File: config.mk
export PLATFORM = ihp-sg13g2
export DESIGN_NAME = uart_buffered
export DESIGN_NICKNAME = d
export VERILOG_FILES = /design/src/rtl/uart_buffered.sv
export SDC_FILE = /design/constraint.sdc
export NUM_CORES = 1
export LEC_CHECK = 0
export BUFFER_PORTS_ARGS = -buffer_cell sg13g2_buf_2
export CORE_MARGIN = 24
export CORE_UTILIZATION = 40
export DETAILED_ROUTE_END_ITERATION = 16
export GPL_TIMING_DRIVEN = 0
export SLEW_MARGIN = 20
export SYNTH_ARGS = -nofsm -noshare
export SYNTH_HDL_FRONTEND = slang
export SYNTH_SLANG_ARGS = --single-unit
File: constraint.sdc
create_clock -name clk -period 6.69 [get_ports clk]
set_input_delay 1.338 -clock clk [delete_from_list [all_inputs] [get_ports clk]]
set_output_delay 1.338 -clock clk [all_outputs]
set_load 0.01 [all_outputs]
File: src/rtl/uart_buffered.sv
// Buffered UART with register bus, TX/RX byte FIFOs, optional parity and
// a level interrupt. Divisor is latched per frame in each direction.

module uart_buffered_fifo #(
    parameter int DEPTH = 16
) (
    input  logic                     clk,
    input  logic                     rst,
    input  logic                     push,
    input  logic [7:0]               wdata,
    input  logic                     pop,
    output logic [7:0]               head,
    output logic [$clog2(DEPTH):0]   count,
    output logic                     full,
    output logic                     empty
);
    localparam int AW = $clog2(DEPTH);
    localparam int CW = AW + 1;

    logic [7:0]    mem_q [DEPTH];
    logic [AW-1:0] wr_ptr_q, wr_ptr_d;
    logic [AW-1:0] rd_ptr_q, rd_ptr_d;
    logic [CW-1:0] count_q, count_d;
    logic          do_push, do_pop;

    assign full  = (count_q == CW'(DEPTH));
    assign empty = (count_q == '0);
    assign count = count_q;
    assign head  = mem_q[rd_ptr_q];

    // A pop in the same cycle frees the slot the push needs.
    assign do_pop  = pop & ~empty;
    assign do_push = push & (~full | do_pop);

    always_comb begin
        wr_ptr_d = wr_ptr_q;
        rd_ptr_d = rd_ptr_q;
        count_d  = count_q;
        if (do_push) wr_ptr_d = wr_ptr_q + AW'(1);
        if (do_pop)  rd_ptr_d = rd_ptr_q + AW'(1);
        if (do_push & ~do_pop) count_d = count_q + CW'(1);
        if (do_pop & ~do_push) count_d = count_q - CW'(1);
    end

    always_ff @(posedge clk) begin
        if (rst) begin
            wr_ptr_q <= '0;
            rd_ptr_q <= '0;
            count_q  <= '0;
        end else begin
            wr_ptr_q <= wr_ptr_d;
            rd_ptr_q <= rd_ptr_d;
            count_q  <= count_d;
        end
    end

    always_ff @(posedge clk) begin
        if (do_push) mem_q[wr_ptr_q] <= wdata;
    end
endmodule

module uart_buffered #(
    parameter int DIV_DEFAULT = 868,
    parameter int TX_DEPTH    = 16,
    parameter int RX_DEPTH    = 16
) (
    input  logic        clk,
    input  logic        rst,
    input  logic        uart_valid,
    input  logic        uart_wstrb,
    input  logic [7:0]  uart_addr,
    input  logic [15:0] uart_wdata,
    output logic        uart_ready,
    output logic [15:0] uart_rdata,
    input  logic        rxd,
    output logic        txd,
    output logic        uart_irq
);
    typedef enum logic [2:0] {
        S_IDLE, S_START, S_DATA, S_PARITY, S_STOP
    } state_e;

    logic        ready_q, ready_d;
    logic [6:0]  ctrl_q, ctrl_d;
    logic [15:0] div_q, div_d;
    logic [3:0]  err_q, err_d, err_set, err_clr;

    state_e      tx_state_q, tx_state_d;
    logic [15:0] tx_cnt_q, tx_cnt_d, tx_div_q, tx_div_d;
    logic [2:0]  tx_bit_q, tx_bit_d;
    logic [7:0]  tx_sh_q, tx_sh_d;
    logic        tx_par_q, tx_par_d, tx_pen_q, tx_pen_d;
    logic        txd_q, txd_d;

    state_e      rx_state_q, rx_state_d;
    logic [15:0] rx_cnt_q, rx_cnt_d, rx_div_q, rx_div_d;
    logic [2:0]  rx_bit_q, rx_bit_d;
    logic [7:0]  rx_sh_q, rx_sh_d;
    logic        rx_par_q, rx_par_d, rx_pen_q, rx_pen_d;
    logic        rx_s1_q, rx_s1_d, rx_s2_q, rx_s2_d, rx_prev_q, rx_prev_d;

    logic        accept, wr, rd_act;
    logic        tx_push, tx_pop, tx_full, tx_empty;
    logic        rx_push, rx_pop, rx_full, rx_empty;
    logic [7:0]  tx_head, rx_head;
    logic [$clog2(TX_DEPTH):0] tx_count;
    logic [$clog2(RX_DEPTH):0] rx_count;
    logic        tx_busy, rx_busy, tx_end, rx_end, rx_fall;
    logic [15:0] status, level, rx_half;
    logic        perr_set, ferr_set;

    assign accept = uart_valid & ~ready_q;
    assign wr     = accept & uart_wstrb;
    assign rd_act = ready_q & uart_valid & ~uart_wstrb;

    assign tx_push = wr & (uart_addr == 8'h04);
    assign rx_pop  = rd_act & (uart_addr == 8'h06) & ~rx_empty;

    uart_buffered_fifo #(.DEPTH(TX_DEPTH)) u_tx_fifo (
        .clk(clk), .rst(rst), .push(tx_push), .wdata(uart_wdata[7:0]),
        .pop(tx_pop), .head(tx_head), .count(tx_count),
        .full(tx_full), .empty(tx_empty)
    );

    uart_buffered_fifo #(.DEPTH(RX_DEPTH)) u_rx_fifo (
        .clk(clk), .rst(rst), .push(rx_push), .wdata(rx_sh_q),
        .pop(rx_pop), .head(rx_head), .count(rx_count),
        .full(rx_full), .empty(rx_empty)
    );

    assign tx_busy = (tx_state_q != S_IDLE);
    assign rx_busy = (rx_state_q != S_IDLE);
    assign status  = {6'b0, err_q, rx_full, ~rx_empty, rx_busy,
                      tx_empty, tx_full, tx_busy};
    assign level   = {8'(rx_count), 8'(tx_count)};

    always_comb begin
        uart_rdata = '0;
        if (rd_act) begin
            case (uart_addr)
                8'h00:   uart_rdata = status;
                8'h02:   uart_rdata = {9'b0, ctrl_q};
                8'h06:   uart_rdata = rx_empty ? 16'h0 : {8'h0, rx_head};
                8'h08:   uart_rdata = div_q;
                8'h0C:   uart_rdata = level;
                default: uart_rdata = '0;
            endcase
        end
    end

    always_comb begin
        ready_d = accept;
        ctrl_d  = ctrl_q;
        div_d   = div_q;
        err_clr = '0;
        if (wr) begin
            case (uart_addr)
                8'h02:   ctrl_d = uart_wdata[6:0];
                8'h08:   div_d = (uart_wdata < 16'd4) ? 16'd4 : uart_wdata;
                8'h0A:   err_clr = uart_wdata[9:6];
                default: ;
            endcase
        end
        err_set = {tx_push & tx_full & ~tx_pop, perr_set, ferr_set,
                   rx_push & rx_full & ~rx_pop};
        err_d = (err_q & ~err_clr) | err_set;
    end

    assign tx_end = (tx_cnt_q == tx_div_q - 16'd1);

    always_comb begin
        tx_state_d = tx_state_q;
        tx_cnt_d   = tx_end ? 16'd0 : tx_cnt_q + 16'd1;
        tx_div_d   = tx_div_q;
        tx_bit_d   = tx_bit_q;
        tx_sh_d    = tx_sh_q;
        tx_par_d   = tx_par_q;
        tx_pen_d   = tx_pen_q;
        tx_pop     = 1'b0;
        case (tx_state_q)
            S_IDLE: begin
                tx_cnt_d = '0;
                if (ctrl_q[0] & ~tx_empty) begin
                    tx_pop     = 1'b1;
                    tx_sh_d    = tx_head;
                    tx_par_d   = ctrl_q[3];
                    tx_pen_d   = ctrl_q[2];
                    tx_div_d   = div_q;
                    tx_state_d = S_START;
                end
            end
            S_START: if (tx_end) begin
                tx_bit_d   = '0;
                tx_state_d = S_DATA;
            end
            S_DATA: if (tx_end) begin
                tx_par_d = tx_par_q ^ tx_sh_q[0];
                tx_sh_d  = {1'b0, tx_sh_q[7:1]};
                tx_bit_d = tx_bit_q + 3'd1;
                if (tx_bit_q == 3'd7)
                    tx_state_d = tx_pen_q ? S_PARITY : S_STOP;
            end
            S_PARITY: if (tx_end) tx_state_d = S_STOP;
            S_STOP:   if (tx_end) tx_state_d = S_IDLE;
            default:  tx_state_d = S_IDLE;
        endcase
        case (tx_state_d)
            S_START:  txd_d = 1'b0;
            S_DATA:   txd_d = tx_sh_d[0];
            S_PARITY: txd_d = tx_par_d;
            default:  txd_d = 1'b1;
        endcase
    end

    assign rx_s1_d   = rxd;
    assign rx_s2_d   = rx_s1_q;
    assign rx_prev_d = rx_s2_q;
    assign rx_fall   = rx_prev_q & ~rx_s2_q;
    assign rx_end    = (rx_cnt_q == rx_div_q - 16'd1);
    assign rx_half   = {1'b0, rx_div_q[15:1]} - 16'd1;

    always_comb begin
        rx_state_d = rx_state_q;
        rx_cnt_d   = rx_end ? 16'd0 : rx_cnt_q + 16'd1;
        rx_div_d   = rx_div_q;
        rx_bit_d   = rx_bit_q;
        rx_sh_d    = rx_sh_q;
        rx_par_d   = rx_par_q;
        rx_pen_d   = rx_pen_q;
        rx_push    = 1'b0;
        perr_set   = 1'b0;
        ferr_set   = 1'b0;
        if (rx_busy & ~ctrl_q[1]) begin
            rx_state_d = S_IDLE;
        end else begin
            case (rx_state_q)
                S_IDLE: begin
                    rx_cnt_d = '0;
                    if (ctrl_q[1] & rx_fall) begin
                        rx_div_d   = div_q;
                        rx_par_d   = ctrl_q[3];
                        rx_pen_d   = ctrl_q[2];
                        rx_state_d = S_START;
                    end
                end
                S_START: begin
                    rx_cnt_d = rx_cnt_q + 16'd1;
                    if (rx_cnt_q == rx_half) begin
                        rx_cnt_d   = '0;
                        rx_bit_d   = '0;
                        rx_state_d = rx_s2_q ? S_IDLE : S_DATA;
                    end
                end
                S_DATA: if (rx_end) begin
                    rx_sh_d  = {rx_s2_q, rx_sh_q[7:1]};
                    rx_par_d = rx_par_q ^ rx_s2_q;
                    rx_bit_d = rx_bit_q + 3'd1;
                    if (rx_bit_q == 3'd7)
                        rx_state_d = rx_pen_q ? S_PARITY : S_STOP;
                end
                S_PARITY: if (rx_end) begin
                    perr_set   = rx_par_q ^ rx_s2_q;
                    rx_state_d = S_STOP;
                end
                S_STOP: if (rx_end) begin
                    ferr_set   = ~rx_s2_q;
                    rx_push    = rx_s2_q;
                    rx_state_d = S_IDLE;
                end
                default: rx_state_d = S_IDLE;
            endcase
        end
    end

    always_ff @(posedge clk) begin
        if (rst) begin
            ready_q    <= 1'b0;
            ctrl_q     <= '0;
            div_q      <= 16'(DIV_DEFAULT);
            err_q      <= '0;
            tx_state_q <= S_IDLE;
            tx_cnt_q   <= '0;
            tx_div_q   <= 16'(DIV_DEFAULT);
            tx_bit_q   <= '0;
            tx_sh_q    <= '0;
            tx_par_q   <= 1'b0;
            tx_pen_q   <= 1'b0;
            txd_q      <= 1'b1;
            rx_state_q <= S_IDLE;
            rx_cnt_q   <= '0;
            rx_div_q   <= 16'(DIV_DEFAULT);
            rx_bit_q   <= '0;
            rx_sh_q    <= '0;
            rx_par_q   <= 1'b0;
            rx_pen_q   <= 1'b0;
            rx_s1_q    <= 1'b1;
            rx_s2_q    <= 1'b1;
            rx_prev_q  <= 1'b1;
        end else begin
            ready_q    <= ready_d;
            ctrl_q     <= ctrl_d;
            div_q      <= div_d;
            err_q      <= err_d;
            tx_state_q <= tx_state_d;
            tx_cnt_q   <= tx_cnt_d;
            tx_div_q   <= tx_div_d;
            tx_bit_q   <= tx_bit_d;
            tx_sh_q    <= tx_sh_d;
            tx_par_q   <= tx_par_d;
            tx_pen_q   <= tx_pen_d;
            txd_q      <= txd_d;
            rx_state_q <= rx_state_d;
            rx_cnt_q   <= rx_cnt_d;
            rx_div_q   <= rx_div_d;
            rx_bit_q   <= rx_bit_d;
            rx_sh_q    <= rx_sh_d;
            rx_par_q   <= rx_par_d;
            rx_pen_q   <= rx_pen_d;
            rx_s1_q    <= rx_s1_d;
            rx_s2_q    <= rx_s2_d;
            rx_prev_q  <= rx_prev_d;
        end
    end

    assign uart_ready = ready_q;
    assign txd        = txd_q;
    assign uart_irq   = (ctrl_q[4] & ~rx_empty)
                      | (ctrl_q[5] & tx_empty & ~tx_busy)
                      | (ctrl_q[6] & (|err_q));
endmodule
==> impl_metrics.py, run 1 <==
metrics = {
    "route": {
        "drc": 0,
        "via_per_inst": 5.94,
        "drt-initial-drc-count": 888,
        "vias": 15700,
        "first_pass_iters": 5,
        "final_antenna_net_count": 0,
        "drt-total-wl_um": 78100,
        "post_drt_wl_per_cell_um": 29.6,
    },
    "logic_synthesis": {
        "netlist_area_um2": 40100,
        "yosysSeqAreaShare_pct": 51.0,
        "yosys.cell_types.count": 43,
        "ys_seq_elements": 418,
        "synth_ff_type": "dfrbpq_1",
        "syn_avg_cell_area_um2": 20.0,
        "yosys_warnings": 1,
        "syn_inst": 2009,
    },
    "cts": {
        "cts_tree": "built",
        "numCtsBuffers": 62,
        "ctsResizeCount": 0,
        "post-cts-setup-buffer-count": 0,
        "htree_levels": 3,
        "clock_latency_ns": 0.29,
        "ctsHoldBuffers": 0,
        "clk_pin_slew_worst_paths_ns": 0.02,
        "cts_max_path_buffers": 3,
        "clock_sinks": 418,
        "clockRootBuffer": "buf_16",
    },
    "die": {
        "io_pins": 48,
        "die_h_um": 365,
        "coreArea_um2": 99400,
        "rows": 83,
        "initial_core_util_pct": 40.4,
        "die_area_um2": 133000,
        "tap_cells": 0,
        "die_w_um": 365,
    },
    "timing": {
        "drv_fanout": 0,
        "finalHoldViolations": 0,
        "relSlewSlack_pct": 81.2,
        "rsz0062_at_grt": "false",
        "max_freq_mhz": 234,
        "final-setup-viol-count": 0,
        "period_needed_ns": 4.27,
        "finalMaxSlewViolations": 0,
        "period_share_pct": 63.8,
        "setup_tns_ns": 0,
        "tightest_slew_ns": 0.470,
        "fin_skew_ns": 0.0110,
    },
    "critical_path": {
        "required_ns": 5.35,
        "arrival_ns": 2.93,
        "critPathMaxFanout": 8,
        "cp-end-kind": "primary output",
        "startpoint_type": "primary input",
        "crit_type": "primary input to primary output",
    },
    "job": {
        "drv_cap": 0,
    },
    "min_path": {
        "hold_path_class": "flop to flop",
    },
    "power_and_ir_drop": {
        "power_density_nw_per_um2": 119,
        "power_leakage_uw": 3.54,
        "power.total_uw": 5630,
        "irDropWorstVdd_v": 0.00418,
    },
    "layout": {
        "antennaDiodeCount": 0,
        "finalNonFillerCells": 2641,
        "design_area_um2": 47300,
        "syn_to_final_growth_pct": 17.8,
        "final_nets": 2667,
        "drive_above_1_share_pct": 8.18,
    },
    "global_routing": {
        "grt_pass1_wl_um": 120000,
        "antenna_found_initial": 0,
        "grt_use_metal3_pct": 12.4,
        "grt.total_usage_pct": 7.71,
        "grtUsagemetal2_pct": 18.9,
        "grt_remaining_overflow": 0,
        "grtUsagemetal4_pct": 0.131,
        "grt_pass1_vias": 16400,
        "grt_max_degree": 9,
        "grt-busiest-layer": "Metal2",
    },
    "placement": {
        "io_buffers": 36,
        "place_area_um2": 44300,
        "gp_congestion": 0.512,
        "place_inst": 2574,
        "hpwl_um": 60400,
    },
    "outcome": {
        "outcome": "complete, no violations",
    },
}
==> cell type report <==
type / instances / area, µm²
fill: 5561 / 52100
sequential: 418 / 20500
multi-input combinational: 1286 / 16800
tie: 418 / 3030
clock buffer: 66 / 2990
buffer: 251 / 2570
timing repair buffer: 148 / 1140
inverter: 53 / 290
clock inverter: 1 / 5.44
==> power breakdown <==
group | internal [µW] | switching (µW)
sequential | 3370 | 0.848
combinational | 14.1 | 62.9
clock | 1430 | 743
==> metal layers <==
layer / up-vias / routed length, µm
Metal1: 8209 / -
Metal2: 7129 / 41300
Metal3: 330 / 34500
Metal4: 8 / 2280
Metal5: - / 52
==> critical path: stages <==
cell      delay (ns)
buf_2           0.06
nor4_1          0.21
and2_1          0.14
buf_1           0.12
and2_1          0.11
buf_1           0.11
and3_1          0.14
buf_1           0.08
buf_1           0.16
a221oi_1        0.14
a21oi_1         0.20
buf_2           0.14
==> state kept, by name (all words and copies together) (netlist names), 5 cells and up, named ones only <==
name,count
tx_div_q,16
u_rx_fifo.count,5
u_tx_fifo.count,5
u_rx_fifo.mem_q,128
rx_sh_q,8
u_tx_fifo.mem_q,128
rx_div_q,16
div_q,16
tx_sh_q,8
ctrl_q,7
rx_cnt_q,16
tx_cnt_q,16
==> cell usage after synthesis, types with 13 or more instances <==
| cell | n | area (µm²) |
|---|---|---|
| buf_4 | 19 | 276 |
| or2_1 | 13 | 118 |
| nand2b_1 | 21 | 191 |
| nor2_1 | 124 | 900 |
| nand3b_1 | 14 | 178 |
| mux4_1 | 78 | 2970 |
| xor2_1 | 37 | 537 |
| dfrbpq_1 | 418 | 20500 |
| and2_1 | 30 | 272 |
| xnor2_1 | 46 | 668 |
| a21oi_1 | 79 | 717 |
| nor3_1 | 55 | 499 |
| mux2_1 | 264 | 4790 |
| a22oi_1 | 23 | 250 |
| buf_1 | 157 | 1140 |
| buf_2 | 43 | 390 |
| buf_8 | 30 | 708 |
| nor4_1 | 29 | 316 |
| nand3_1 | 62 | 562 |
| nand2_1 | 212 | 1540 |
| o21ai_1 | 55 | 499 |
| a221oi_1 | 21 | 305 |
| nor2b_1 | 36 | 327 |
| and4_1 | 14 | 203 |
| inv_1 | 52 | 283 |
| nand4_1 | 27 | 294 |
==> cells in the final DEF (no fill, tap or decap), types with 19 or more instances in the layout <==
master | synthesis | layout
nand3_1 | 62 | 62
o21ai_1 | 55 | 55
xnor2_1 | 46 | 46
a221oi_1 | 21 | 21
inv_1 | 52 | 53
buf_2 | 43 | 79
nand2_1 | 212 | 212
buf_16 | 1 | 67
nor2_1 | 124 | 124
and2_1 | 30 | 30
nor4_1 | 29 | 29
xor2_1 | 37 | 37
dfrbpq_1 | 418 | 418
a21oi_1 | 79 | 79
nand2b_1 | 21 | 21
a22oi_1 | 23 | 23
mux4_1 | 78 | 78
nor3_1 | 55 | 55
buf_1 | 157 | 269
mux2_1 | 264 | 264
buf_8 | 30 | 30
nor2b_1 | 36 | 36
nand4_1 | 27 | 27
tiehi | 1 | 418
buf_4 | 19 | 19
==> metrics by stage <==
| stage | hold WS (ns) | utilization (%) | worst slack, ns |
|---|---|---|---|
| 2_1_floorplan | 0.262 | - | 2.97 |
| 3_3_place_gp | 0.271 | 43.8 | 2.55 |
| 3_5_place_dp | 0.279 | 44.6 | 2.49 |
| 4_1_cts | 0.287 | 47.6 | 2.42 |
| 5_1_grt | 0.306 | 47.6 | 2.25 |
| 6_report | 0.286 | 47.6 | 2.42 |
==> worst paths after layout <==
kind / start / endpoint / slack (ns) / depth (start not counted)
worst min register to register: u_tx_fifo.mem_q[1][6] / u_tx_fifo.mem_q[1][6] / 0.29 / 2
worst max-delay path: uart_addr[6] / uart_rdata[4] / 2.42 / 12
worst min-delay path: u_tx_fifo.mem_q[1][6] / u_tx_fifo.mem_q[1][6] / 0.29 / 2
worst max register to register: rx_div_q[1] / u_rx_fifo.mem_q[13][5] / 3.97 / 17
==> logic make-up after synthesis <==
kind of cell    count (synthesis)  synth area share (%)
xor+xnor                       83                  3.00
flops                         418                  51.0
other cells                     1                0.0181
buf+inv                       304                  7.13
mux                           345                  19.5
compound gates                187                  4.70
simple gates                  671                  14.7
(Power assumes the default switching activity.)
==> inputs of run 2 (changes only) <==
--- a/config.mk
+++ b/config.mk
@@ -5,6 +5,7 @@
 export SDC_FILE = /design/constraint.sdc
 export NUM_CORES = 1
 export LEC_CHECK = 0
+export ABC_AREA = 1
 export BUFFER_PORTS_ARGS = -buffer_cell sg13g2_buf_2
 export CORE_MARGIN = 24
 export CORE_UTILIZATION = 40
==> constraint.sdc (replaced) <==
create_clock -name clk -period 4.5 [get_ports clk]
set_input_delay 0.9 -clock clk [delete_from_list [all_inputs] [get_ports clk]]
set_output_delay 0.9 -clock clk [all_outputs]
set_load 0.01 [all_outputs]
==> run 2 against run 1 <==
Net effect:
- utilization increased by 0.42 points
- synthesized cell count increased by 32%
- setup slack got worse by 1.4 ns
- flip-flop and latch count unchanged
- die area decreased by 2.4%
- sequential share of layout area increased by 0.82 points
- register-to-register slack got worse by 2.8 ns
- design area decreased by 1.9%
- critical endpoint is now uart_rdata[1]
- highest routed layer unchanged
==> impl_metrics.py, run 2 <==
metrics = {
    "outcome": {
        "outcome": "complete, no violations",
    },
    "cts": {
        "clk_pin_slew_worst_paths_ns": 0.03,
        "numCtsBuffers": 62,
        "clock_sinks": 418,
        "clockRootBuffer": "buf_16",
        "htree_levels": 3,
        "cts_max_path_buffers": 3,
        "cts_tree": "built",
        "post-cts-setup-buffer-count": 0,
        "ctsResizeCount": 0,
        "ctsHoldBuffers": 0,
        "clock_latency_ns": 0.29,
    },
    "power_and_ir_drop": {
        "sw_frac_of_total_pct": 15.4,
        "power_leakage_uw": 3.34,
        "power_frac_clock_pct": 38.4,
        "power_density_nw_per_um2": 184,
        "p_comb_share_pct": 2.6,
        "intPower_uw": 7210,
        "power_switching_uw": 1320,
        "irDropWorstVdd_v": 0.00943,
        "pwr-share-seq_pct": 59.1,
    },
    "placement": {
        "place_inst": 3237,
        "gp_congestion": 0.521,
        "hpwl_um": 70700,
        "io_buffers": 44,
    },
    "timing": {
        "tightest_slew_ns": 0.424,
        "relSlewSlack_pct": 83.1,
        "setup_tns_ns": 0,
        "max_freq_mhz": 290,
        "finalMaxSlewViolations": 0,
        "finalHoldViolations": 0,
        "period_needed_ns": 3.45,
        "drv_fanout": 0,
        "rsz0062_at_grt": "false",
        "fin_skew_ns": 0.0109,
        "period_share_pct": 76.7,
        "final-setup-viol-count": 0,
    },
    "die": {
        "die_w_um": 360,
        "die_h_um": 360,
        "tap_cells": 0,
        "coreArea_um2": 96700,
        "initial_core_util_pct": 40.4,
        "io_pins": 48,
        "rows": 82,
        "die_area_um2": 130000,
    },
    "logic_synthesis": {
        "syn_avg_cell_area_um2": 14.8,
        "yosys_warnings": 1,
        "yosys.area.top_type": "dfrbpq_1",
        "syn_inst": 2643,
        "synthTopCellsByCount": "476 x o21ai_1, 418 x dfrbpq_1, 396 x nand2_1, 289 x inv_1, 229 x a21oi_1",
        "ys_seq_elements": 418,
        "yosys.cell_types.count": 33,
        "synth_ff_type": "dfrbpq_1",
        "synth_area_leaders": "dfrbpq_1 52%, o21ai_1 11%, nand2_1 7.4%",
        "yosysMostFrequentCell": "o21ai_1",
        "synth_top_area_share_pct": 52.4,
        "yosysSeqAreaShare_pct": 52.4,
        "netlist_area_um2": 39100,
    },
    "critical_path": {
        "crit_type": "flop to primary output",
        "required_ns": 3.60,
        "arrival_ns": 2.55,
        "r2r_slack_ns": 1.20,
        "critPathMaxFanout": 8,
        "startpoint_type": "flop",
        "cp-end-kind": "primary output",
    },
    "layout": {
        "drive_above_1_share_pct": 5.09,
        "syn_to_final_growth_pct": 18.9,
        "top_regs": "u_rx_fifo.mem_q x128, u_tx_fifo.mem_q x128",
        "mostFrequentLayoutCell": "o21ai_1",
        "antennaDiodeCount": 0,
        "final_nets": 3330,
        "mostFrequentLayoutCells": "476 x o21ai_1, 418 x dfrbpq_1, 418 x tiehi",
        "finalNonFillerCells": 3303,
    },
    "route": {
        "post_drt_wl_per_cell_um": 27.4,
        "final_antenna_net_count": 0,
        "drc": 0,
        "vias": 19200,
        "wl_metal3_um": 44100,
        "metal4_length_um": 4810,
        "via_per_inst": 5.81,
        "drt-initial-drc-count": 1103,
        "drt-total-wl_um": 90600,
        "first_pass_iters": 5,
        "metal2_length_um": 41600,
    },
    "job": {
        "drv_cap": 0,
    },
    "global_routing": {
        "grt_pass1_wl_um": 135000,
        "grt_remaining_overflow": 0,
        "grt.total_usage_pct": 8.88,
        "grt_max_degree": 9,
        "grt_pass1_vias": 19000,
        "antenna_found_initial": 0,
    },
    "min_path": {
        "hold_path_class": "flop to flop",
    },
}
[run 2: changes by cell type after synthesis, moves of 19 or more]
cell / delta
o21ai_1: +421
nand2b_1: +19
mux4_1: -78
xor2_1: -32
nand2_1: +184
buf_8: -28
inv_1: +237
buf_1: +30
mux2_1: -260
and2_1: -21
nor2b_1: -21
nand3_1: +112
nor4_1: -22
a21oi_1: +150
[run 2: worst paths after layout]
kind	cells past startpoint	from	to
setup / recovery	13	flop	uart_rdata[1]
hold / removal	1	uart_ready	uart_ready
setup reg to reg	25	rx_div_q[1]	u_rx_fifo.mem_q[9][4]
hold reg to reg	1	uart_ready	uart_ready
[run 2: power groups by stage]
stage	Clock [µW]	Sequential (µW)	Combinational (µW)
after global placement	0	5080	201
after global routing	3420	5030	246
final	3270	5040	218
after CTS	3290	5040	213
after detailed placement	0	5080	212
after floorplan	0	5080	132
[run 2: cells by family (layout without fill, tap and decap cells)]
family	Yosys count	count (layout)	synth area share (%)
xor gates and xnor gates	61	61	2.27
other	1	418	0.0186
and+or+nand+nor	893	893	18.7
AOI/OAI and AO/OA	749	749	17.8
DFF	418	418	52.4
buffers and inverters	517	760	8.64
muxes	4	4	0.186
[run 2: final cells by class]
cell class              count  area [µm²]
multi-input cells        1707       15200
clock buffers              66        2990
tie cells                 418        3030
fillers                  5752       50300
repair buffers            177        1360
flip-flops and latches    418       20500
inverters                 291        1590
plain buffers             226        1780
[run 2: layer usage]
metal,track usage [%],part of all wire [%],up-vias
Metal2,19.7,46,8650
Metal5,0,0.058,-
Metal4,0.397,5.3,6
Metal1,-,-,9932
Metal3,15.8,49,590
[run 2: critical path, stage by stage (launching register included)]
cell and delay [ns]:
dfrbpq_1 0.16, buf_1 0.11, buf_1 0.13, buf_1 0.19, buf_1 0.17, buf_1 0.22
buf_1 0.17, buf_1 0.27, o21ai_1 0.15, nand3_1 0.09, nand3_1 0.17, a21o_1 0.18
a21oi_1 0.13, buf_2 0.13
[run 2: through the flow]
step | hold slack (ns) | setup WS [ns] | utilization [%] | cell area (µm²) | total power [µW]
after CTS | 0.270 | 1.00 | 48.0 | 46400 | 8540
final | 0.268 | 1.05 | 48.0 | 46400 | 8530
after detailed placement | 0.263 | 1.12 | 44.9 | 43400 | 5290
after floorplan | 0.253 | 1.77 | - | 42100 | 5210
after global routing | 0.282 | 0.774 | 48.0 | 46400 | 8700
after global placement | 0.263 | 1.24 | 43.9 | 42500 | 5280
==> inputs of run 3 (changes only) <==
==> constraint.sdc (replaced) <==
create_clock -name clk -period 3.5 [get_ports clk]
set_input_delay 0.7 -clock clk [delete_from_list [all_inputs] [get_ports clk]]
set_output_delay 0.7 -clock clk [all_outputs]
set_load 0.01 [all_outputs]
==> run 3 against run 2 <==
Net effect:
- register-to-register slack worse by 0.88 ns
- sequential power is 28% higher
- clock power is 28% higher
- clock-buffer cell count stayed put
- largest power group unchanged
==> impl_metrics.py, run 3 (synthesis gave the netlist of run 2 again) <==
metrics = {
    "route": {
        "first_pass_iters": 5,
        "vias": 19300,
        "metal4_length_um": 4440,
        "wl_metal3_um": 43900,
        "drt-total-wl_um": 90700,
        "metal2_length_um": 42100,
        "post_drt_wl_per_cell_um": 27.5,
        "top_layer": "Metal5",
        "drt-initial-drc-count": 1141,
        "via_per_inst": 5.83,
        "final_antenna_net_count": 0,
        "drc": 0,
    },
    "timing": {
        "drv_fanout": 0,
        "relSlewSlack_pct": 82.8,
        "setup_tns_ns": 0,
        "period_share_pct": 92.5,
        "final-setup-viol-count": 0,
        "finalMaxSlewViolations": 0,
        "tightest_slew_ns": 0.431,
        "fin_skew_ns": 0.0106,
        "finalHoldViolations": 0,
        "max_freq_mhz": 309,
        "rsz0062_at_grt": "false",
        "timing.final.ws_setup_ns": 0.262,
        "period_needed_ns": 3.24,
    },
    "cts": {
        "htree_levels": 3,
        "ctsHoldBuffers": 0,
        "numCtsBuffers": 62,
        "cts_tree": "built",
        "post-cts-setup-buffer-count": 0,
        "clock_sinks": 418,
        "ctsResizeCount": 0,
        "cts_max_path_buffers": 3,
        "clockRootBuffer": "buf_16",
        "clock_latency_ns": 0.29,
        "clk_pin_slew_worst_paths_ns": 0.03,
    },
    "global_routing": {
        "antenna_found_initial": 0,
        "grt_remaining_overflow": 0,
        "grt.total_usage_pct": 8.88,
        "grt_pass1_wl_um": 135000,
        "grt_max_degree": 9,
        "grt_pass1_vias": 19000,
    },
    "placement": {
        "place_area_um2": 43400,
        "hpwl_um": 70700,
        "io_buffers": 44,
        "gp_congestion": 0.521,
        "post-place-ws_ns": 0.213,
    },
    "job": {
        "drv_cap": 0,
    },
    "critical_path": {
        "r2r-start": "rx_div_q[1]",
        "r2r_slack_ns": 0.32,
        "startpoint_type": "flop",
        "reg2regPathDepth": 25,
        "crit_family": "buffers and inverters",
        "r2r-end": "u_rx_fifo.mem_q[9][4]",
        "cp.depth": 13,
        "crit_type": "flop to primary output",
        "critPathMaxFanout": 8,
        "cp-end-kind": "primary output",
        "cp_cell_sequence": "buf_1 > buf_1 > buf_1 > buf_1 > buf_1 > buf_1 > buf_1 > o21ai_1 > nand3_1 > nand3_1 > a21o_1 > a21oi_1 > buf_2",
        "required_ns": 2.80,
        "slowest_stage": "buf_1",
        "slowest_delay_ns": 0.29,
        "crit_buf_inv": 8,
        "crit_end": "uart_rdata[3]",
        "arrival_ns": 2.54,
        "path_common_cell": "buf_1",
    },
    "layout": {
        "nFillCells": 5747,
        "antennaDiodeCount": 0,
        "top_regs": "u_rx_fifo.mem_q x128, u_tx_fifo.mem_q x128",
        "design_area_um2": 46500,
        "drive_above_1_share_pct": 5.21,
        "mostFrequentLayoutCells": "476 x o21ai_1, 418 x dfrbpq_1, 418 x tiehi",
        "syn_to_final_growth_pct": 19.0,
        "final_nets": 3330,
        "mostFrequentLayoutCell": "o21ai_1",
    },
    "power_and_ir_drop": {
        "power_leakage_uw": 3.34,
        "power_frac_clock_pct": 38.4,
        "power_switching_uw": 1690,
        "intPower_uw": 9270,
        "pwr-share-seq_pct": 59.1,
        "p_comb_share_pct": 2.6,
        "sw_frac_of_total_pct": 15.4,
        "irDropWorstVdd_v": 0.0121,
        "power_density_nw_per_um2": 236,
    },
    "die": {
        "die_w_um": 360,
        "rows": 82,
        "io_pins": 48,
        "initial_core_util_pct": 40.4,
        "die_h_um": 360,
        "tap_cells": 0,
        "die_area_um2": 130000,
        "coreArea_um2": 96700,
    },
    "outcome": {
        "outcome": "complete, no violations",
    },
    "min_path": {
        "hold_path_class": "flop to flop",
    },
}
-- run 3: worst min-delay path by stage --
stage / end / startpoint / slack [ns] / depth (start not counted)
finish: uart_ready / uart_ready / 0.27 / 1
global route: uart_ready / uart_ready / 0.28 / 1
CTS: uart_ready / uart_ready / 0.27 / 1
detailed placement: uart_ready / uart_ready / 0.26 / 1
global placement: uart_ready / uart_ready / 0.26 / 1
floorplan: rx_prev_d / rx_s1_q / 0.25 / 1
-- run 3: layout make-up --
class / instances / area, µm² / area share (%)
timing repair buffer: 177 / 1370 / 2.95
clock buffer: 66 / 2990 / 6.44
inverter: 291 / 1590 / 3.43
multi-input combinational: 1707 / 15200 / 32.7
buffer: 226 / 1790 / 3.86
tie: 418 / 3030 / 6.53
sequential: 418 / 20500 / 44.1
-- run 3: layer usage --
layer | up-vias | track usage (%)
Metal1 | 9935 | -
Metal2 | 8723 | 19.7
Metal3 | 581 | 15.8
Metal4 | 28 | 0.397
Metal5 | - | 0
-- run 3: worst reg2reg max path, delay by kind of cell (launching register included) --
kind                   cells  stage delay [ns]
XOR/XNOR                   1             0.12
flip-flops                 1             0.18
buffers and inverters     11             1.16
AND/OR/NAND/NOR           11             1.31
AO/OA/AOI/OAI              2             0.27
-- run 3: power by group through the flow --
stage          sequential [µW]  clock, µW  combinational, µW
3_5_place_dp              6530          0                272
5_1_grt                   6470       4400                317
6_report                  6470       4200                281
3_3_place_gp              6530          0                258
4_1_cts                   6470       4230                273
2_1_floorplan             6530          0                170
-- run 3: per-stage QoR --
step | cells | util (%) | total power, µW | hold slack (ns)
after floorplan | 3060 | - | 6700 | 0.253
after global placement | 3104 | 43.9 | 6780 | 0.263
after detailed placement | 3237 | 44.9 | 6800 | 0.263
after CTS | 3303 | 48.0 | 11000 | 0.270
after global routing | 3303 | 48.0 | 11200 | 0.282
final | 3303 | 48.0 | 11000 | 0.268
